The PDK used here is IHP SG13G2 with a modified .lib file: the timing, capacitance and power values were changed, while the .lef, .gds and wire RC files are unchanged. All results below are for the modified .lib, and differ from what the original PDK gives.

<file path="src/rtl/fft_bin_rotator.sv">
// fft_bin_rotator
//   Per-bin complex rotator placed between the FFT core and the spectrum
//   buffer. Each accepted bin X[n] is multiplied by the phasor P[n] read from
//   an external coefficient RAM, either as X*P or as X*conj(P). Rotation only
//   engages and disengages on frame boundaries. Results are rounded half-up
//   and saturated. A frame-length checker runs continuously.
// Ports
//   clk, rst            single clock, synchronous active-high reset
//   i_mode              operating mode (MODE_ROT / MODE_CONJ engage)
//   i_FFT_*             input bin stream (valid strobe, gaps allowed, last)
//   o_ram_rotate_addr   coefficient RAM address = index of next expected bin
//   i_phase_cos/sin     RAM read data, valid COEF_LAT cycles after addressing
//   o_rotate_*          rotated output stream (COEF_LAT+3 cycle latency)
//   o_len_err           1-cycle pulse on frame-length mismatch
//   o_busy              engaged or finishing (ARM/WORK/DRAIN)
module fft_bin_rotator #(
  parameter int         FFT_POINT  = 8192,
  parameter int         ADDR_WIDTH = 14,
  parameter int         DATA_W     = 16,
  parameter int         COEF_W     = 16,
  parameter int         COEF_LAT   = 1,
  parameter logic [7:0] MODE_ROT   = 8'd4,
  parameter logic [7:0] MODE_CONJ  = 8'd5
) (
  input  logic                  clk,
  input  logic                  rst,
  input  logic [7:0]            i_mode,
  input  logic [DATA_W-1:0]     i_FFT_I_data,
  input  logic [DATA_W-1:0]     i_FFT_Q_data,
  input  logic                  i_FFT_valid,
  input  logic                  i_FFT_last,
  output logic [ADDR_WIDTH-1:0] o_ram_rotate_addr,
  input  logic [COEF_W-1:0]     i_phase_cos,
  input  logic [COEF_W-1:0]     i_phase_sin,
  output logic [DATA_W-1:0]     o_rotate_I_data,
  output logic [DATA_W-1:0]     o_rotate_Q_data,
  output logic                  o_rotate_valid,
  output logic                  o_rotate_last,
  output logic                  o_len_err,
  output logic                  o_busy
);

  localparam int PW = DATA_W + COEF_W;       // product width
  localparam int SW = PW + 1;                // full-precision sum width
  localparam int RW = DATA_W + 2;            // rounded, pre-saturation width
  localparam logic [ADDR_WIDTH-1:0] LP_LAST_IDX = ADDR_WIDTH'(FFT_POINT - 1);
  localparam logic signed [SW-1:0]  LP_RND = SW'(1) <<< (COEF_W - 2);
  localparam logic signed [RW-1:0]  LP_MAX = {3'b000, {(DATA_W-1){1'b1}}};
  localparam logic signed [RW-1:0]  LP_MIN = {3'b111, {(DATA_W-1){1'b0}}};

  typedef enum logic [1:0] {S_IDLE, S_ARM, S_WORK, S_DRAIN} state_t;

  state_t r_state;
  state_t w_next;

  logic [ADDR_WIDTH-1:0] r_cnt;
  logic                  r_len_err;
  logic                  r_conj;
  logic                  r_drain_done;

  logic w_accept, w_at_end, w_boundary;
  logic w_mode_rot, w_mode_conj, w_mode_ok;
  logic w_frame_gap;
  logic w_emit;
  logic w_pipe_busy;

  // Pipeline storage
  logic                     r_al_v    [COEF_LAT];
  logic                     r_al_last [COEF_LAT];
  logic                     r_al_conj [COEF_LAT];
  logic signed [DATA_W-1:0] r_al_i    [COEF_LAT];
  logic signed [DATA_W-1:0] r_al_q    [COEF_LAT];

  logic                 r_s1_v, r_s1_last, r_s1_conj;
  logic signed [PW-1:0] r_p_ic, r_p_qs, r_p_is, r_p_qc;
  logic                 r_s2_v, r_s2_last;
  logic signed [RW-1:0] r_s2_i, r_s2_q;
  logic                 r_out_v, r_out_last;
  logic [DATA_W-1:0]    r_out_i, r_out_q;

  logic signed [COEF_W-1:0] w_cos, w_sin;
  logic signed [SW-1:0]     w_sum_i, w_sum_q, w_rnd_i, w_rnd_q;
  logic signed [RW-1:0]     w_rs_i, w_rs_q;
  logic [DATA_W-1:0]        w_sat_i, w_sat_q;

  assign w_accept    = i_FFT_valid;
  assign w_at_end    = (r_cnt == LP_LAST_IDX);
  assign w_boundary  = w_accept & (i_FFT_last | w_at_end);
  assign w_mode_rot  = (i_mode == MODE_ROT);
  assign w_mode_conj = (i_mode == MODE_CONJ);
  assign w_mode_ok   = w_mode_rot | w_mode_conj;
  // Between frames: counter at 0 and no beat arriving this cycle.
  assign w_frame_gap = (r_cnt == '0) & ~w_accept;

  // Frame tracking runs in every state so alignment is known before engaging.
  always_ff @(posedge clk) begin
    if (rst) begin
      r_cnt     <= '0;
      r_len_err <= 1'b0;
    end else begin
      if (w_boundary)
        r_cnt <= '0;
      else if (w_accept)
        r_cnt <= r_cnt + ADDR_WIDTH'(1);
      r_len_err <= w_accept & (i_FFT_last ^ w_at_end);
    end
  end

  assign o_ram_rotate_addr = r_cnt;
  assign o_len_err         = r_len_err;

  // FSM: state register
  always_ff @(posedge clk) begin
    if (rst) r_state <= S_IDLE;
    else     r_state <= w_next;
  end

  // FSM: next state
  always_comb begin
    w_next = r_state;
    case (r_state)
      S_IDLE:  if (w_mode_ok) w_next = S_ARM;
      S_ARM: begin
        if (!w_mode_ok)                      w_next = S_IDLE;
        else if (w_boundary || w_frame_gap)  w_next = S_WORK;
      end
      S_WORK:  if (!w_mode_ok) w_next = S_DRAIN;
      S_DRAIN: if (r_drain_done && !w_pipe_busy) w_next = S_IDLE;
      default: w_next = S_IDLE;
    endcase
  end

  // FSM: outputs. Beats of the frame in progress keep emitting in DRAIN
  // until its boundary beat has been accepted.
  always_comb begin
    w_emit = w_accept & ((r_state == S_WORK) | ((r_state == S_DRAIN) & ~r_drain_done));
    o_busy = (r_state != S_IDLE);
  end

  // Rotation sense is latched on entry to WORK and re-latched only at frame
  // boundaries; each beat carries its own copy, so a boundary re-latch never
  // affects beats already in flight.
  always_ff @(posedge clk) begin
    if (rst) begin
      r_conj       <= 1'b0;
      r_drain_done <= 1'b0;
    end else begin
      if ((w_next == S_WORK) && ((r_state != S_WORK) || w_boundary || w_frame_gap))
        r_conj <= w_mode_conj;
      if ((r_state == S_WORK) && (w_next == S_DRAIN))
        r_drain_done <= w_boundary;
      else if ((r_state == S_DRAIN) && w_boundary)
        r_drain_done <= 1'b1;
    end
  end

  always_comb begin
    w_pipe_busy = r_s1_v | r_s2_v | r_out_v;
    for (int unsigned k = 0; k < COEF_LAT; k++)
      w_pipe_busy = w_pipe_busy | r_al_v[k];
  end

  // Pipeline control and output registers
  always_ff @(posedge clk) begin
    if (rst) begin
      for (int unsigned k = 0; k < COEF_LAT; k++) r_al_v[k] <= 1'b0;
      r_s1_v     <= 1'b0;
      r_s2_v     <= 1'b0;
      r_out_v    <= 1'b0;
      r_out_last <= 1'b0;
      r_out_i    <= '0;
      r_out_q    <= '0;
    end else begin
      r_al_v[0] <= w_emit;
      for (int unsigned k = 1; k < COEF_LAT; k++) r_al_v[k] <= r_al_v[k-1];
      r_s1_v     <= r_al_v[COEF_LAT-1];
      r_s2_v     <= r_s1_v;
      r_out_v    <= r_s2_v;
      r_out_last <= r_s2_v & r_s2_last;
      if (r_s2_v) begin
        r_out_i <= w_sat_i;
        r_out_q <= w_sat_q;
      end
    end
  end

  assign w_cos = $signed(i_phase_cos);
  assign w_sin = $signed(i_phase_sin);

  // Datapath registers (no reset needed; qualified by the valid chain)
  always_ff @(posedge clk) begin
    r_al_i[0]    <= $signed(i_FFT_I_data);
    r_al_q[0]    <= $signed(i_FFT_Q_data);
    r_al_last[0] <= i_FFT_last;
    r_al_conj[0] <= r_conj;
    for (int unsigned k = 1; k < COEF_LAT; k++) begin
      r_al_i[k]    <= r_al_i[k-1];
      r_al_q[k]    <= r_al_q[k-1];
      r_al_last[k] <= r_al_last[k-1];
      r_al_conj[k] <= r_al_conj[k-1];
    end
    r_p_ic    <= PW'(r_al_i[COEF_LAT-1]) * PW'(w_cos);
    r_p_qs    <= PW'(r_al_q[COEF_LAT-1]) * PW'(w_sin);
    r_p_is    <= PW'(r_al_i[COEF_LAT-1]) * PW'(w_sin);
    r_p_qc    <= PW'(r_al_q[COEF_LAT-1]) * PW'(w_cos);
    r_s1_last <= r_al_last[COEF_LAT-1];
    r_s1_conj <= r_al_conj[COEF_LAT-1];
    r_s2_i    <= w_rs_i;
    r_s2_q    <= w_rs_q;
    r_s2_last <= r_s1_last;
  end

  // Sum, round half-up, shift back to data scale
  always_comb begin
    if (r_s1_conj) begin
      w_sum_i = SW'(r_p_ic) + SW'(r_p_qs);
      w_sum_q = SW'(r_p_qc) - SW'(r_p_is);
    end else begin
      w_sum_i = SW'(r_p_ic) - SW'(r_p_qs);
      w_sum_q = SW'(r_p_is) + SW'(r_p_qc);
    end
    w_rnd_i = w_sum_i + LP_RND;
    w_rnd_q = w_sum_q + LP_RND;
    w_rs_i  = RW'(w_rnd_i >>> (COEF_W - 1));
    w_rs_q  = RW'(w_rnd_q >>> (COEF_W - 1));
  end

  // Saturate
  always_comb begin
    if (r_s2_i > LP_MAX)      w_sat_i = DATA_W'(LP_MAX);
    else if (r_s2_i < LP_MIN) w_sat_i = DATA_W'(LP_MIN);
    else                      w_sat_i = DATA_W'(r_s2_i);
    if (r_s2_q > LP_MAX)      w_sat_q = DATA_W'(LP_MAX);
    else if (r_s2_q < LP_MIN) w_sat_q = DATA_W'(LP_MIN);
    else                      w_sat_q = DATA_W'(r_s2_q);
  end

  assign o_rotate_I_data = r_out_i;
  assign o_rotate_Q_data = r_out_q;
  assign o_rotate_valid  = r_out_v;
  assign o_rotate_last   = r_out_last;

endmodule

</file>
<file path="config.mk">
export PLATFORM = ihp-sg13g2
export DESIGN_NAME = fft_bin_rotator
export DESIGN_NICKNAME = d
export VERILOG_FILES = /design/src/rtl/fft_bin_rotator.sv
export SDC_FILE = /design/constraint.sdc
export NUM_CORES = 2
export LEC_CHECK = 0
export BUFFER_PORTS_ARGS = -buffer_cell sg13g2_buf_1
export CORE_ASPECT_RATIO = 0.8
export CORE_MARGIN = 20
export CORE_UTILIZATION = 52
export DETAILED_ROUTE_END_ITERATION = 12
export GPL_ROUTABILITY_DRIVEN = 0
export HOLD_SLACK_MARGIN = 0.02
export LIB_FILES = /design/modified/sg13g2_stdcell_typ_1p20V_25C.lib
export PLACE_DENSITY = 0.67
export SYNTH_ARGS = -nofsm -noshare
export SYNTH_HDL_FRONTEND = slang
export SYNTH_SLANG_ARGS = --single-unit
</file>
<file path="constraint.sdc">
create_clock -name clk -period 9.1 [get_ports clk]
set_clock_uncertainty 0.05 [all_clocks]
set_input_delay 0.91 -clock clk [delete_from_list [all_inputs] [get_ports clk]]
set_output_delay 0.91 -clock clk [all_outputs]
set_load 0.02 [all_outputs]
</file>
<file path="ihp-sg13g2_excerpts/config.mk">
# Excerpt of ihp-sg13g2/config.mk
# A value set with ?= is a default, which the design's own settings replace.
export DONT_USE_CELLS += \
sg13g2_lgcp_1 \
sg13g2_sighold \
sg13g2_slgcp_1 \
sg13g2_dfrbp_2
export MIN_ROUTING_LAYER    ?= Metal2
export MAX_ROUTING_LAYER    ?= Metal5
</file>
<file path="ihp-sg13g2_excerpts/tech.lef">
# Excerpt of ihp-sg13g2/lef/sg13g2_tech.lef
LAYER Metal1
  TYPE ROUTING ;
  DIRECTION HORIZONTAL ;
  PITCH 0.42 ;
  WIDTH 0.16 ;
END Metal1
LAYER Metal2
  TYPE ROUTING ;
  DIRECTION VERTICAL ;
  PITCH 0.48 ;
  WIDTH 0.20 ;
END Metal2
LAYER Metal3
  TYPE ROUTING ;
  DIRECTION HORIZONTAL ;
  PITCH 0.42 ;
  WIDTH 0.20 ;
END Metal3
LAYER Metal4
  TYPE ROUTING ;
  DIRECTION VERTICAL ;
  PITCH 0.48 ;
  WIDTH 0.20 ;
END Metal4
LAYER Metal5
  TYPE ROUTING ;
  DIRECTION HORIZONTAL ;
  PITCH 0.42 ;
  WIDTH 0.20 ;
END Metal5
# Excerpt of ihp-sg13g2/lef/sg13g2_stdcell.lef
SITE CoreSite
  CLASS CORE ;
  SIZE 0.48 BY 3.78 ;
END CoreSite
</file>
<file path="ihp-sg13g2_excerpts/setRC.tcl">
# Excerpt of ihp-sg13g2/setRC.tcl
# kohm/um and pF/um, for estimates until the routed wires are extracted.
set_layer_rc -layer Metal2 -resistance 2.53519E-03 -capacitance 1.69121E-04
set_layer_rc -layer Metal3 -resistance 1.54329E-03 -capacitance 1.82832E-04
set_layer_rc -layer Metal4 -resistance 6.31424E-04 -capacitance 1.66454E-04
set_layer_rc -layer Metal5 -resistance 6.84051E-04 -capacitance 8.57431E-05
set_wire_rc -signal -resistance 2.07259E-03 -capacitance 1.73072E-04
set_wire_rc -clock -resistance 2.48603E-03 -capacitance 1.44812E-04
</file>
<file path="ihp-sg13g2_excerpts/modified/cells.lib">
/* Modified .lib (not the original IHP SG13G2 values) */
/* An excerpt, not the whole library; the values are the modified ones that the flow read. It holds,
   for a selection of cell families, the type with the most total area after synthesis. Some cells
   of the worst setup path after synthesis are included. Some of that path's arcs have their delay
   table, with only the index points near the path's slews and loads. Where several tables fit an
   arc's edges, the slowest sets its delay; tables that set no delay on this path are left out.
   Further tables are examples, with their first few index points only. Other cells, attributes and
   tables are omitted. */
/* /design/modified/sg13g2_stdcell_typ_1p20V_25C.lib (modified) */
library (sg13g2_stdcell_typ_1p20V_25C) {
  delay_model : table_lookup;
  capacitive_load_unit (1,pf);
  leakage_power_unit : "1pW";
  time_unit : "1ns";
  voltage_unit : "1V";
  nom_voltage : 1.2;
  power_lut_template (POWER_7x7ds1) {
    variable_1 : input_transition_time;
    variable_2 : total_output_net_capacitance;
  }
  lu_table_template (TIMING_DELAY_7x7ds1) {
    variable_1 : input_net_transition;
    variable_2 : total_output_net_capacitance;
  }
  power_lut_template (passive_POWER_7x1ds1) {
    variable_1 : input_transition_time;
  }
  cell (sg13g2_a21oi_1) {
    area : 9.072;
    cell_leakage_power : 159.123;
    pin (Y) {
      direction : "output";
      function : "!((A1*A2)+B1)";
      max_capacitance : 0.3;
    }
    pin (A1) {
      direction : "input";
      capacitance : 0.00265225;
    }
    pin (A2) {
      direction : "input";
      capacitance : 0.00268355;
    }
    pin (B1) {
      direction : "input";
      capacitance : 0.0025329;
    }
  }
  cell (sg13g2_a221oi_1) {
    area : 14.5152;
    pin (Y) {
      direction : "output";
      function : "!((A1*A2)+(B1*B2)+C1)";
      max_capacitance : 0.3;
      timing () {
        related_pin : "A2";
        timing_sense : negative_unate;
        timing_type : combinational;
        when : "(A1 * B1 * !B2 * !C1)";
        cell_rise (TIMING_DELAY_7x7ds1) {
          index_1 ("0.0186, 0.0966");
          index_2 ("0.001, 0.0234");
          values ( \
            "0.125738, 0.337376", \
            "0.157821, 0.370791" \
          );
        }
      }
    }
    pin (A1) {
      direction : "input";
      capacitance : 0.00261056;
    }
    pin (A2) {
      direction : "input";
      capacitance : 0.00264217;
    }
    pin (B1) {
      direction : "input";
      capacitance : 0.00257359;
    }
    pin (B2) {
      direction : "input";
      capacitance : 0.00265812;
    }
    pin (C1) {
      direction : "input";
      capacitance : 0.00251319;
    }
  }
  cell (sg13g2_and2_1) {
    area : 9.072;
    cell_leakage_power : 180.269;
    pin (X) {
      direction : "output";
      function : "(A*B)";
      max_capacitance : 0.3;
      timing () {
        related_pin : "A";
        timing_sense : positive_unate;
        timing_type : combinational;
        cell_rise (TIMING_DELAY_7x7ds1) {
          index_1 ("0.0186, 0.0966");
          index_2 ("0.001, 0.0234, 0.039");
          values ( \
            "0.0629826, 0.128328, 0.169846", \
            "0.0935628, 0.159833, 0.201278" \
          );
        }
      }
    }
    pin (A) {
      direction : "input";
      capacitance : 0.00211032;
    }
    pin (B) {
      direction : "input";
      capacitance : 0.00210498;
    }
  }
  cell (sg13g2_buf_1) {
    area : 7.2576;
    cell_leakage_power : 200.777;
    pin (X) {
      direction : "output";
      function : "A";
      max_capacitance : 0.3;
    }
    pin (A) {
      direction : "input";
      capacitance : 0.00242183;
    }
  }
  cell (sg13g2_buf_8) {
    area : 23.5872;
    pin (X) {
      direction : "output";
      function : "A";
      max_capacitance : 2.4;
      timing () {
        related_pin : "A";
        timing_sense : positive_unate;
        timing_type : combinational;
        cell_fall (TIMING_DELAY_7x7ds1) {
          index_1 ("0.0186, 0.0966");
          index_2 ("0.001, 0.1872");
          values ( \
            "0.09267, 0.189018", \
            "0.147291, 0.245418" \
          );
        }
      }
    }
    pin (A) {
      direction : "input";
      capacitance : 0.00916538;
    }
  }
  cell (sg13g2_dfrbpq_1) {
    area : 48.9888;
    cell_leakage_power : 745.353;
    pin (Q) {
      direction : "output";
      function : "IQ";
      max_capacitance : 0.3;
      timing () {
        related_pin : "CLK";
        timing_sense : non_unate;
        timing_type : rising_edge;
        cell_rise (TIMING_DELAY_7x7ds1) {
          index_1 ("0.0186, 0.0966, 0.174");
          index_2 ("0.001, 0.0234");
          values ( \
            "0.196953, 0.279161", \
            "0.244293, 0.327225", \
            "0.276636, 0.359415" \
          );
        }
      }
    }
    pin (CLK) {
      direction : "input";
      capacitance : 0.00246502;
      internal_power () {
        rise_power (passive_POWER_7x1ds1) {
          index_1 ("0.0186, 0.0966, 0.174");
          values ( \
            "0.0111573, 0.0107671, 0.0107938" \
          );
        }
      }
    }
    pin (D) {
      direction : "input";
      capacitance : 0.00126346;
    }
    pin (RESET_B) {
      direction : "input";
      capacitance : 0.00452713;
    }
    ff (IQ,IQN) {
      clear : "RESET_B'";
      clocked_on : "CLK";
      next_state : "D";
    }
  }
  cell (sg13g2_inv_1) {
    area : 5.4432;
    cell_leakage_power : 144.277;
    pin (Y) {
      direction : "output";
      function : "!(A)";
      max_capacitance : 0.3;
    }
    pin (A) {
      direction : "input";
      capacitance : 0.0028101;
    }
  }
  cell (sg13g2_inv_2) {
    area : 7.2576;
    pin (Y) {
      direction : "output";
      function : "!(A)";
      max_capacitance : 0.6;
      timing () {
        related_pin : "A";
        timing_sense : negative_unate;
        timing_type : combinational;
        cell_rise (TIMING_DELAY_7x7ds1) {
          index_1 ("0.0186, 0.0966");
          index_2 ("0.001, 0.0468");
          values ( \
            "0.0209217, 0.0986335", \
            "0.0393863, 0.148258" \
          );
        }
      }
    }
    pin (A) {
      direction : "input";
      capacitance : 0.00556138;
    }
  }
  cell (sg13g2_mux2_1) {
    area : 18.144;
    cell_leakage_power : 455.727;
    pin (X) {
      direction : "output";
      function : "(!S*A0)+(S*A1)";
      max_capacitance : 0.3;
      timing () {
        related_pin : "S";
        timing_sense : negative_unate;
        timing_type : combinational;
        when : "(A0 * !A1)";
        cell_fall (TIMING_DELAY_7x7ds1) {
          index_1 ("0.0186, 0.0966");
          index_2 ("0.001, 0.0234");
          values ( \
            "0.209297, 0.309073", \
            "0.259708, 0.359375" \
          );
        }
      }
    }
    pin (A0) {
      direction : "input";
      capacitance : 0.00275274;
    }
    pin (A1) {
      direction : "input";
      capacitance : 0.00285576;
    }
    pin (S) {
      direction : "input";
      capacitance : 0.00499981;
    }
  }
  cell (sg13g2_nand2_1) {
    area : 7.2576;
    cell_leakage_power : 121.868;
    pin (Y) {
      direction : "output";
      function : "!(A*B)";
      max_capacitance : 0.3;
      internal_power () {
        related_pin : "B";
        rise_power (POWER_7x7ds1) {
          index_1 ("0.0186, 0.0966");
          index_2 ("0.001, 0.0234, 0.039");
          values ( \
            "0.00209078, 0.00224892, 0.00222247", \
            "0.00192727, 0.00210301, 0.00210858" \
          );
        }
      }
    }
    pin (A) {
      direction : "input";
      capacitance : 0.00352083;
    }
    pin (B) {
      direction : "input";
      capacitance : 0.00363331;
    }
  }
  cell (sg13g2_nand2b_1) {
    area : 9.072;
    pin (Y) {
      direction : "output";
      function : "!(!A_N*B)";
      max_capacitance : 0.3;
      timing () {
        related_pin : "A_N";
        timing_sense : positive_unate;
        timing_type : combinational;
        cell_fall (TIMING_DELAY_7x7ds1) {
          index_1 ("0.0186, 0.0966, 0.174");
          index_2 ("0.001, 0.0234");
          values ( \
            "0.0726743, 0.184076", \
            "0.110035, 0.222125", \
            "0.133214, 0.245649" \
          );
        }
      }
    }
    pin (A_N) {
      direction : "input";
      capacitance : 0.00273546;
    }
    pin (B) {
      direction : "input";
      capacitance : 0.00369095;
    }
  }
  cell (sg13g2_nor2_1) {
    area : 7.2576;
    cell_leakage_power : 175.798;
    pin (Y) {
      direction : "output";
      function : "!(A+B)";
      max_capacitance : 0.3;
    }
    pin (A) {
      direction : "input";
      capacitance : 0.00276702;
    }
    pin (B) {
      direction : "input";
      capacitance : 0.00265634;
    }
  }
  cell (sg13g2_nor3_2) {
    area : 16.3296;
    pin (Y) {
      direction : "output";
      function : "!(A+B+C)";
      max_capacitance : 0.6;
      timing () {
        related_pin : "A";
        timing_sense : negative_unate;
        timing_type : combinational;
        cell_fall (TIMING_DELAY_7x7ds1) {
          index_1 ("0.0186, 0.0966, 0.174");
          index_2 ("0.001, 0.0468, 0.078");
          values ( \
            "0.0288998, 0.0891823, 0.12775", \
            "0.0622748, 0.141099, 0.182029", \
            "0.0817911, 0.181411, 0.228641" \
          );
        }
      }
    }
    pin (A) {
      direction : "input";
      capacitance : 0.00524132;
    }
    pin (B) {
      direction : "input";
      capacitance : 0.00523414;
    }
    pin (C) {
      direction : "input";
      capacitance : 0.00507038;
    }
  }
  cell (sg13g2_o21ai_1) {
    area : 9.072;
    cell_leakage_power : 279.874;
    pin (Y) {
      direction : "output";
      function : "!((A1+A2)*B1)";
      max_capacitance : 0.3;
      timing () {
        related_pin : "B1";
        timing_sense : negative_unate;
        timing_type : combinational;
        when : "(!A1 * A2)";
        cell_rise (TIMING_DELAY_7x7ds1) {
          index_1 ("0.0186, 0.0966, 0.174");
          index_2 ("0.001, 0.0234");
          values ( \
            "0.0249007, 0.0986698", \
            "0.0474924, 0.139893", \
            "0.0593867, 0.174278" \
          );
        }
      }
    }
    pin (A1) {
      direction : "input";
      capacitance : 0.00374242;
    }
    pin (A2) {
      direction : "input";
      capacitance : 0.00370807;
    }
    pin (B1) {
      direction : "input";
      capacitance : 0.00356269;
    }
  }
  cell (sg13g2_or2_1) {
    area : 9.072;
    cell_leakage_power : 198.768;
    pin (X) {
      direction : "output";
      function : "(A+B)";
      max_capacitance : 0.3;
      timing () {
        related_pin : "B";
        timing_sense : positive_unate;
        timing_type : combinational;
        cell_fall (TIMING_DELAY_7x7ds1) {
          index_1 ("0.0186, 0.0966");
          index_2 ("0.001, 0.0234");
          values ( \
            "0.068813, 0.120636", \
            "0.0943816, 0.146897" \
          );
        }
      }
    }
    pin (A) {
      direction : "input";
      capacitance : 0.00212313;
    }
    pin (B) {
      direction : "input";
      capacitance : 0.00197552;
    }
  }
  cell (sg13g2_tiehi) {
    area : 7.2576;
    cell_leakage_power : 84.1958;
    pin (L_HI) {
      direction : "output";
      function : "1";
    }
  }
  cell (sg13g2_xnor2_1) {
    area : 14.5152;
    cell_leakage_power : 268.778;
    pin (Y) {
      direction : "output";
      function : "!(A^B)";
      max_capacitance : 0.3;
      timing () {
        related_pin : "B";
        timing_sense : positive_unate;
        timing_type : combinational;
        when : "A";
        cell_rise (TIMING_DELAY_7x7ds1) {
          index_1 ("0.0186, 0.0966");
          index_2 ("0.001, 0.0234");
          values ( \
            "0.0680719, 0.134896", \
            "0.100331, 0.168662" \
          );
        }
      }
      internal_power () {
        related_pin : "B";
        rise_power (POWER_7x7ds1) {
          index_1 ("0.0186, 0.0966");
          index_2 ("0.001, 0.0234");
          values ( \
            "0.00668191, 0.00665414", \
            "0.00639867, 0.0065311" \
          );
        }
      }
    }
    pin (A) {
      direction : "input";
      capacitance : 0.00590288;
    }
    pin (B) {
      direction : "input";
      capacitance : 0.00534273;
    }
  }
}
</file>
Results with the modified .lib:
# Yosys cells after proc, flatten, opt, wreduce, memory -nomap -nowiden
# Memories as Yosys holds them, arrays and structs flattened. A register that Yosys moved wholly into a read port is not among the register bits.
# Cells that the tools add are included.
[classes]
addsub = 7
multipliers = 4
magnitude_cmp = 4
n_eq_ne = 9
muxes = 19
bitwise_logic = 15
reduce_logical = 14
[ops]
columns = ["cell", "n"]
rows = [
  ["multiplier 16 x 16 -> 32 bit", 4],
  ["adder 32 x 32 -> 33 bit", 2],
  ["adder 33 x 16 -> 33 bit (second input constant)", 2],
  ["two-way mux 33 bit", 2],
  ["subtractor 32 x 32 -> 33 bit", 2],
  ["two-way mux 16 bit", 4],
  ["greater-than comparator 18 x 16 -> 1 bit (second input constant)", 2],
  ["< comparator 18 x 16 -> 1 bit (second input constant)", 2],
  ["equality test 8 x 3 -> 1 bit (second input constant)", 2],
  ["adder 14 x 1 -> 14 bit (second input constant)", 1],
  ["equality test 14 x 13 -> 1 bit (second input constant)", 1],
  ["logical NOT 14 bit", 1],
  ["two-way mux 2 bit", 5],
  ["equality test 2 bit (second input constant)", 4],
  ["one-hot mux 2 bit (4 select lines)", 1],
  ["two-way mux 1 bit", 7],
  ["bitwise AND 1 bit", 6],
  ["bitwise OR 1 bit", 6],
  ["logical AND 1 bit", 4],
  ["nonzero test 2 bit", 2],
  ["logical OR 1 bit", 3],
  ["equality test 2 x 1 -> 1 bit (second input constant)", 1],
  ["logical NOT 2 bit", 1],
  ["!= test 2 bit (second input constant)", 1],
  ["other kinds (5)", 6],
]
[word_totals]
ff_bits = 220
mem_bits_rw = 35
in_bits = 76
output_inout_bits = 50
wordCells = 95
n_memories = 5
[memory_table]
columns = ["name", "depth", "word_bits", "rd", "rd_clocked_by_memory_dff", "write_ports", "line_no", "text"]
rows = [
  ["r_al_i", 1, 16, 1, 0, 1, "71", "logic signed [DATA_W-1:0] r_al_i [COEF_LAT];"],
  ["r_al_q", 1, 16, 1, 0, 1, "72", "logic signed [DATA_W-1:0] r_al_q [COEF_LAT];"],
  ["r_al_conj", 1, 1, 1, 1, 1, "70", "logic r_al_conj [COEF_LAT];"],
  ["r_al_last", 1, 1, 1, 1, 1, "69", "logic r_al_last [COEF_LAT];"],
  ["r_al_v", 1, 1, 1, 0, 1, "68", "logic r_al_v [COEF_LAT];"],
]

# Logic depth before layout (Yosys ltp)
[depth]
ltp_word = 10
depth_mapped = 45
mapped_depth_nobuf = 33

# Worst setup path after synthesis
# OpenSTA, ideal clock, no wires.
[synth_timing]
path_type = "input to register"
start = "input i_phase_cos[4]"
end = "register r_p_qc[31]"
setup_ps = 155
arrival_time_ps = 5746
required_time_ps = 8895
path_slack_ps = 3149
cell_stages = 41
n_path_buf = 8
path_cell_list = "buf_8 > inv_2 > mux2_1 > a221oi_1 > a21o_1 > buf_4 > xnor2_1 > xnor2_1 > xnor2_1 > xnor2_1 > a221oi_1 > a221oi_1 > buf_2 > o21ai_1 > a21o_2 > buf_8 > a221oi_1 > nor2b_2 > [... 5 more ...] > a21oi_2 > o21ai_1 > nand3_1 > a22oi_1 > buf_4 > a221oi_1 > buf_4 > nand3b_1 > a21oi_2 > o21ai_1 > buf_8 > nand2b_1 > a22oi_1 > nor3_2 > or2_1 > o21ai_1 > a21oi_2 > xnor2_1"
[synth_via]
elab_chain_len = 1
[synth_rtl]
columns = ["element", "line_no", "text"]
rows = [
  ["from (decl)", "33", "input logic [COEF_W-1:0] i_phase_cos,"],
  ["multiplier 16 x 16 -> 32 bit", "205", "r_p_qc <= PW'(r_al_q[COEF_LAT-1]) * PW'(w_cos);"],
  ["to (signal assigned)", "205", ""],
  ["to (decl)", "75", "logic signed [PW-1:0] r_p_ic, r_p_qs, r_p_is, r_p_qc;"],
]
# No other way between the ends.
# A chain may end at the register's enable or synchronous reset.

# Worst setup path in the final report
[layout_timing]
start = "input i_phase_cos[2]"
end = "register r_p_qc[31]"
# Same word-level chain as after synthesis.

# Cells and area after synthesis, for the excerpt's cell types
[synth_cell_usage]
columns = ["cell", "n", "area_um2"]
rows = [
  ["xnor2_1", 1775, 25764.5],
  ["nand2_1", 1756, 12744.3],
  ["dfrbpq_1", 257, 12590.1],
  ["o21ai_1", 1069, 9698.0],
  ["nor2_1", 858, 6227.0],
  ["a21oi_1", 621, 5633.7],
  ["buf_1", 442, 3207.9],
  ["buf_8", 119, 2806.9],
  ["and2_1", 305, 2767.0],
  ["or2_1", 269, 2440.4],
  ["nand2b_1", 267, 2422.2],
  ["inv_1", 282, 1535.0],
  ["a221oi_1", 93, 1349.9],
  ["mux2_1", 34, 616.9],
  ["nor3_2", 5, 81.6],
  ["inv_2", 5, 36.3],
  ["tiehi", 1, 7.3],
  ["other types (27)", 2004, 24985.3],
  ["all cells", 10162, 114914.2],
]

# Worst setup path after synthesis, arc by arc
# OpenSTA, ideal clock, no wires.
[synth_launch]
path_type = "input to register"
input_arrival_ns = 0.9100
[synth_arcs]
columns = ["cell", "pins", "edge_in_out", "input_transition_ns", "output_load_pF", "arc_delay_ns"]
rows = [
  ["buf_8", "A -> X", "fall -> fall", 0.0000, 0.0374, 0.0984],
  ["inv_2", "A -> Y", "fall -> rise", 0.0424, 0.0192, 0.0613],
  ["mux2_1", "S -> X", "rise -> fall", 0.0582, 0.0026, 0.2420],
  ["a221oi_1", "A2 -> Y", "fall -> rise", 0.0519, 0.0085, 0.2104],
  ["a21o_1", "A1 -> X", "rise -> rise", 0.1850, 0.0041, 0.1641],
  ["buf_4", "A -> X", "rise -> rise", 0.0392, 0.0216, 0.1452],
  ["xnor2_1", "A -> Y", "rise -> rise", 0.0580, 0.0054, 0.1019],
  ["xnor2_1", "B -> Y", "rise -> rise", 0.0891, 0.0080, 0.1186],
  ["xnor2_1", "A -> Y", "rise -> rise", 0.1046, 0.0134, 0.1602],
  ["xnor2_1", "A -> Y", "rise -> rise", 0.1478, 0.0085, 0.1415],
  ["a221oi_1", "C1 -> Y", "rise -> fall", 0.1174, 0.0052, 0.0729],
  ["a221oi_1", "A2 -> Y", "fall -> rise", 0.0925, 0.0028, 0.1737],
  ["[... 17 more ...]", "--", "--", "--", "--", "--"],
  ["buf_4", "A -> X", "fall -> fall", 0.0935, 0.0080, 0.1518],
  ["nand3b_1", "A_N -> Y", "fall -> fall", 0.0354, 0.0053, 0.1267],
  ["a21oi_2", "A2 -> Y", "fall -> rise", 0.1021, 0.0039, 0.0940],
  ["o21ai_1", "A2 -> Y", "rise -> fall", 0.0525, 0.0090, 0.0808],
  ["buf_8", "A -> X", "fall -> fall", 0.0817, 0.0131, 0.1432],
  ["nand2b_1", "A_N -> Y", "fall -> fall", 0.0335, 0.0026, 0.0875],
  ["a22oi_1", "B1 -> Y", "fall -> rise", 0.0384, 0.0104, 0.1279],
  ["nor3_2", "A -> Y", "rise -> fall", 0.1349, 0.0078, 0.0852],
  ["or2_1", "B -> X", "fall -> fall", 0.0544, 0.0061, 0.0924],
  ["o21ai_1", "B1 -> Y", "fall -> rise", 0.0300, 0.0054, 0.0433],
  ["a21oi_2", "A2 -> Y", "rise -> fall", 0.0953, 0.0053, 0.0830],
  ["xnor2_1", "B -> Y", "fall -> fall", 0.0459, 0.0013, 0.0843],
]
[synth_path_end]
arrival_time_ns = 5.7461
required_time_ns = 8.8947
path_slack_ns = 3.1487

Results with the modified .lib:
==> flow_summary.yaml <==
detailed_routing:
  metal4RoutedLength_um: 13900
  drc: 0
  drt_iter0_drc: 3770
  dr_total_vias: 62600
  wl_metal3_um: 128000
  wirelength_metal2_um: 118000
  wl_per_cell_um: 25.6
  post_drt_via_cell_ratio: 6.14
  top_layer: "Metal5"
  ant_nets: 0
  total_detailed_routing_wirelength_um: 261000
  drt_pass1_iterations: 7
sta:
  maxClockFrequency_ghz: 0.142
  worstMarginPinSlew_ns: 0.839
  fin_setup_tns_ns: 0
  fin_crit_ns: 7.05
  postLayoutSetupSlackWorst_ns: 2.05
  finalHoldViolations: 0
  timing.final.setup_violations: 0
  maxSlewViolCount: 0
  relSlewSlack: 0.666
  fanout_violations: 0
  rsz0062_at_grt: "no"
  fraction_of_the_cycle_the_final_worst_path_needs: 0.774
placed_design:
  portBuffers: 125
  dp_worst_setup_slack_ns: 1.70
  hpwl_um: 223000
global_route:
  grt_pass1_wl_um: 395000
  grt_antenna_before_repair: 0
  grt_max_degree: 9
  grt_overflow: 0
  track_usage: 0.125
  via_count_of_the_first_global_routing_pass: 59200
power:
  power_per_cell_area_nw_per_um2: 169
  netSwitchingPower_mw: 10.1
  worst_ir_drop_vdd_mv: 27.1
  clkPwrFrac: 0.064
  sw_frac_of_total: 0.533
  p_int_mw: 8.87
  p_comb_frac: 0.779
  power.leakage_nw: 10400
  seq_power_share: 0.157
logic_synthesis:
  synth_area_um2: 115000
  synth_xor_area_frac: 0.297
  synth_sequential_area_ratio: 0.110
  synth_top_flop_cell: "dfrbpq_1"
  yosysWarnings: 1
  complex_gate_fraction_of_the_synthesized_area: 0.183
  netlist_instances: 10200
  synthMuxAreaShare: 0.00537
  syn-mean-instance-area_um2: 11.3
  dominant_combinational_cell_family_by_area_after_synthesis: "XOR/XNOR gates"
  synth_simple_gate_area_frac: 0.294
  synth-seq-cells: 257
  yosysUniqueCellTypes: 44
cts:
  cell_at_the_root_of_the_clock_tree: "buf_16"
  path_clk_slew_ns: 0.04
  cts.repair_timing.setup_buffer_count: 0
  clkLatencyLatePin_ns: 0.52
  post_cts_resize_count: 0
  ctsHtreeMaxLevel: 3
  cts_made_buffers: 42
  max-clock-path-buffers: 3
  cts.sink_count: 257
  cts_hold_buffers: 0
  cts_tree: "done"
floorplanning:
  design.core.area_um2: 218000
  die_area_um2: 260000
  initial_core_util: 0.526
  die_w_um: 566
  number_of_tap_cells_inserted: 0
  placement_rows: 110
  die_height_um: 460
  top_level_ports: 126
setup_path:
  worstPathBufferInverterCount: 5
  cp_common_cell: "o21ai_1"
  worstPathMaxFanout: 8
  critPathLaunchType: "primary input"
  cp.arrival_ns: 7.35
  worstPathRequired_ns: 9.41
  path_delay_family: "compound AO/OA/AOI/OAI gates"
  reg2regPathDepth: 37
  critPathSlowestCell: "buf_1"
  setup.worst_path.class: "in -> reg"
  crit_end_category: "flip-flop"
  path_depth: 37
  worst_path_largest_cell_delay_ns: 0.35
hold_path:
  worst_hold_path.num_cells: 0
  holdCritPathClass: "reg -> reg"
cells_and_area:
  finalNetCount: 10300
  layout.cells.most_common: "xnor2_1"
  antenna-diode-count: 0
  final_cell_mix: "xnor2_1, nand2_1, o21ai_1, nor2_1, buf_1"
  area_delta_synth_final_pct: -2.09
  final_layout_size_suffix_gt1_frac: 0.0150
run_status:
  outcome: "finished, final reports clean"
flow_run:
  max_cap_viol_count: 0
-- synthesized netlist by cell type, types with 6 or more instances --
cell      number  area, um2
nand2b_1     267       2420
buf_16        34       1540
xnor2_1     1775      25800
buf_1        442       3210
or4_1          8        116
nor2_2        13        142
nor4_1        15        163
mux2_1        34        617
or2_1        269       2440
and2_1       305       2770
buf_2        201       1820
a221oi_1      93       1350
or3_1         24        305
nand3_1      153       1390
a21o_2         6       87.1
a21oi_1      621       5630
a21o_1       167       2120
o21ai_1     1069       9700
buf_4        128       1860
nand4_1       84        914
and3_1        31        394
inv_1        282       1530
a21oi_2       21        305
xor2_1       574       8330
a22oi_1      166       1800
nor3_1       124       1120
nand2_1     1756      12700
nor2_1       858       6230
nor2b_1      175       1590
dfrbpq_1     257      12600
nand3b_1      27        343
buf_8        119       2810
nand2_2       29        316
and4_1         7        102
-- final cells by class --
cell class                 count  area, um2
clock buffer                  51       2280
inverter                     288       1580
sequential                   257      12600
timing repair buffer         646       4700
multi-input combinational   8692      89500
fill                       13400     106000
tie                          257       1870
-- path summary, 6_finish.rpt --
check                 start  slack, ns    endpoint
max          i_phase_cos[2]       2.05  r_p_qc[31]
max reg2reg    r_al_q[0][2]       2.07  r_p_qc[31]
min reg2reg       r_s1_last       0.20   r_s2_last
min               r_s1_last       0.20   r_s2_last
-- registers in the layout, summed over array words and instances, names as in the netlist, 2 cells and up --
signal,count
r_state,2
r_p_qs,32
o_ram_rotate_addr,14
r_al_i,16
o_rotate_Q_data,16
r_p_ic,32
r_s2_i,18
r_al_q,16
r_p_qc,32
r_p_is,32
o_rotate_I_data,16
r_s2_q,18
-- power by group through the flow --
stage          registers, mW  clock network (mW)  logic, mW
2_1_floorplan           2.78                   0       11.8
3_3_place_gp            3.00                   0       14.5
3_5_place_dp            3.01                   0       14.9
4_1_cts                 2.99                1.23       14.9
5_1_grt                 3.03                1.28       16.6
6_report                2.98                1.22       14.8
-- kinds of logic (layout without fill, tap and decap cells) --
| family | count (synthesis) | in the layout |
|---|---|---|
| AND/OR/NAND/NOR | 4166 | 4166 |
| XOR/XNOR | 2349 | 2349 |
| AO/OA/AOI/OAI | 2143 | 2143 |
| buffers and inverters | 1212 | 985 |
| flip-flops | 257 | 257 |
| multiplexers | 34 | 34 |
| other | 1 | 257 |
-- per-stage QoR --
stage | power [mW] | hold WS [ns] | cell area (um2) | cells | util
5_1_grt | 20.9 | 0.198 | 113000 | 10200 | 0.515
4_1_cts | 19.2 | 0.196 | 113000 | 10200 | 0.515
3_5_place_dp | 17.9 | 0.187 | 110000 | 10100 | 0.505
3_3_place_gp | 17.5 | 0.183 | 110000 | 10100 | 0.505
6_report | 19.0 | 0.197 | 113000 | 10200 | 0.515
2_1_floorplan | 14.6 | 0.182 | 117000 | 10400 | -
-- layer usage --
layer / vias to the layer above / track usage
Metal5: - / 0.000658
Metal4: 25 / 0.00494
Metal3: 2029 / 0.226
Metal2: 28000 / 0.273
Metal1: 32600 / -
No activity file was read; power rests on OpenSTA's default activity.
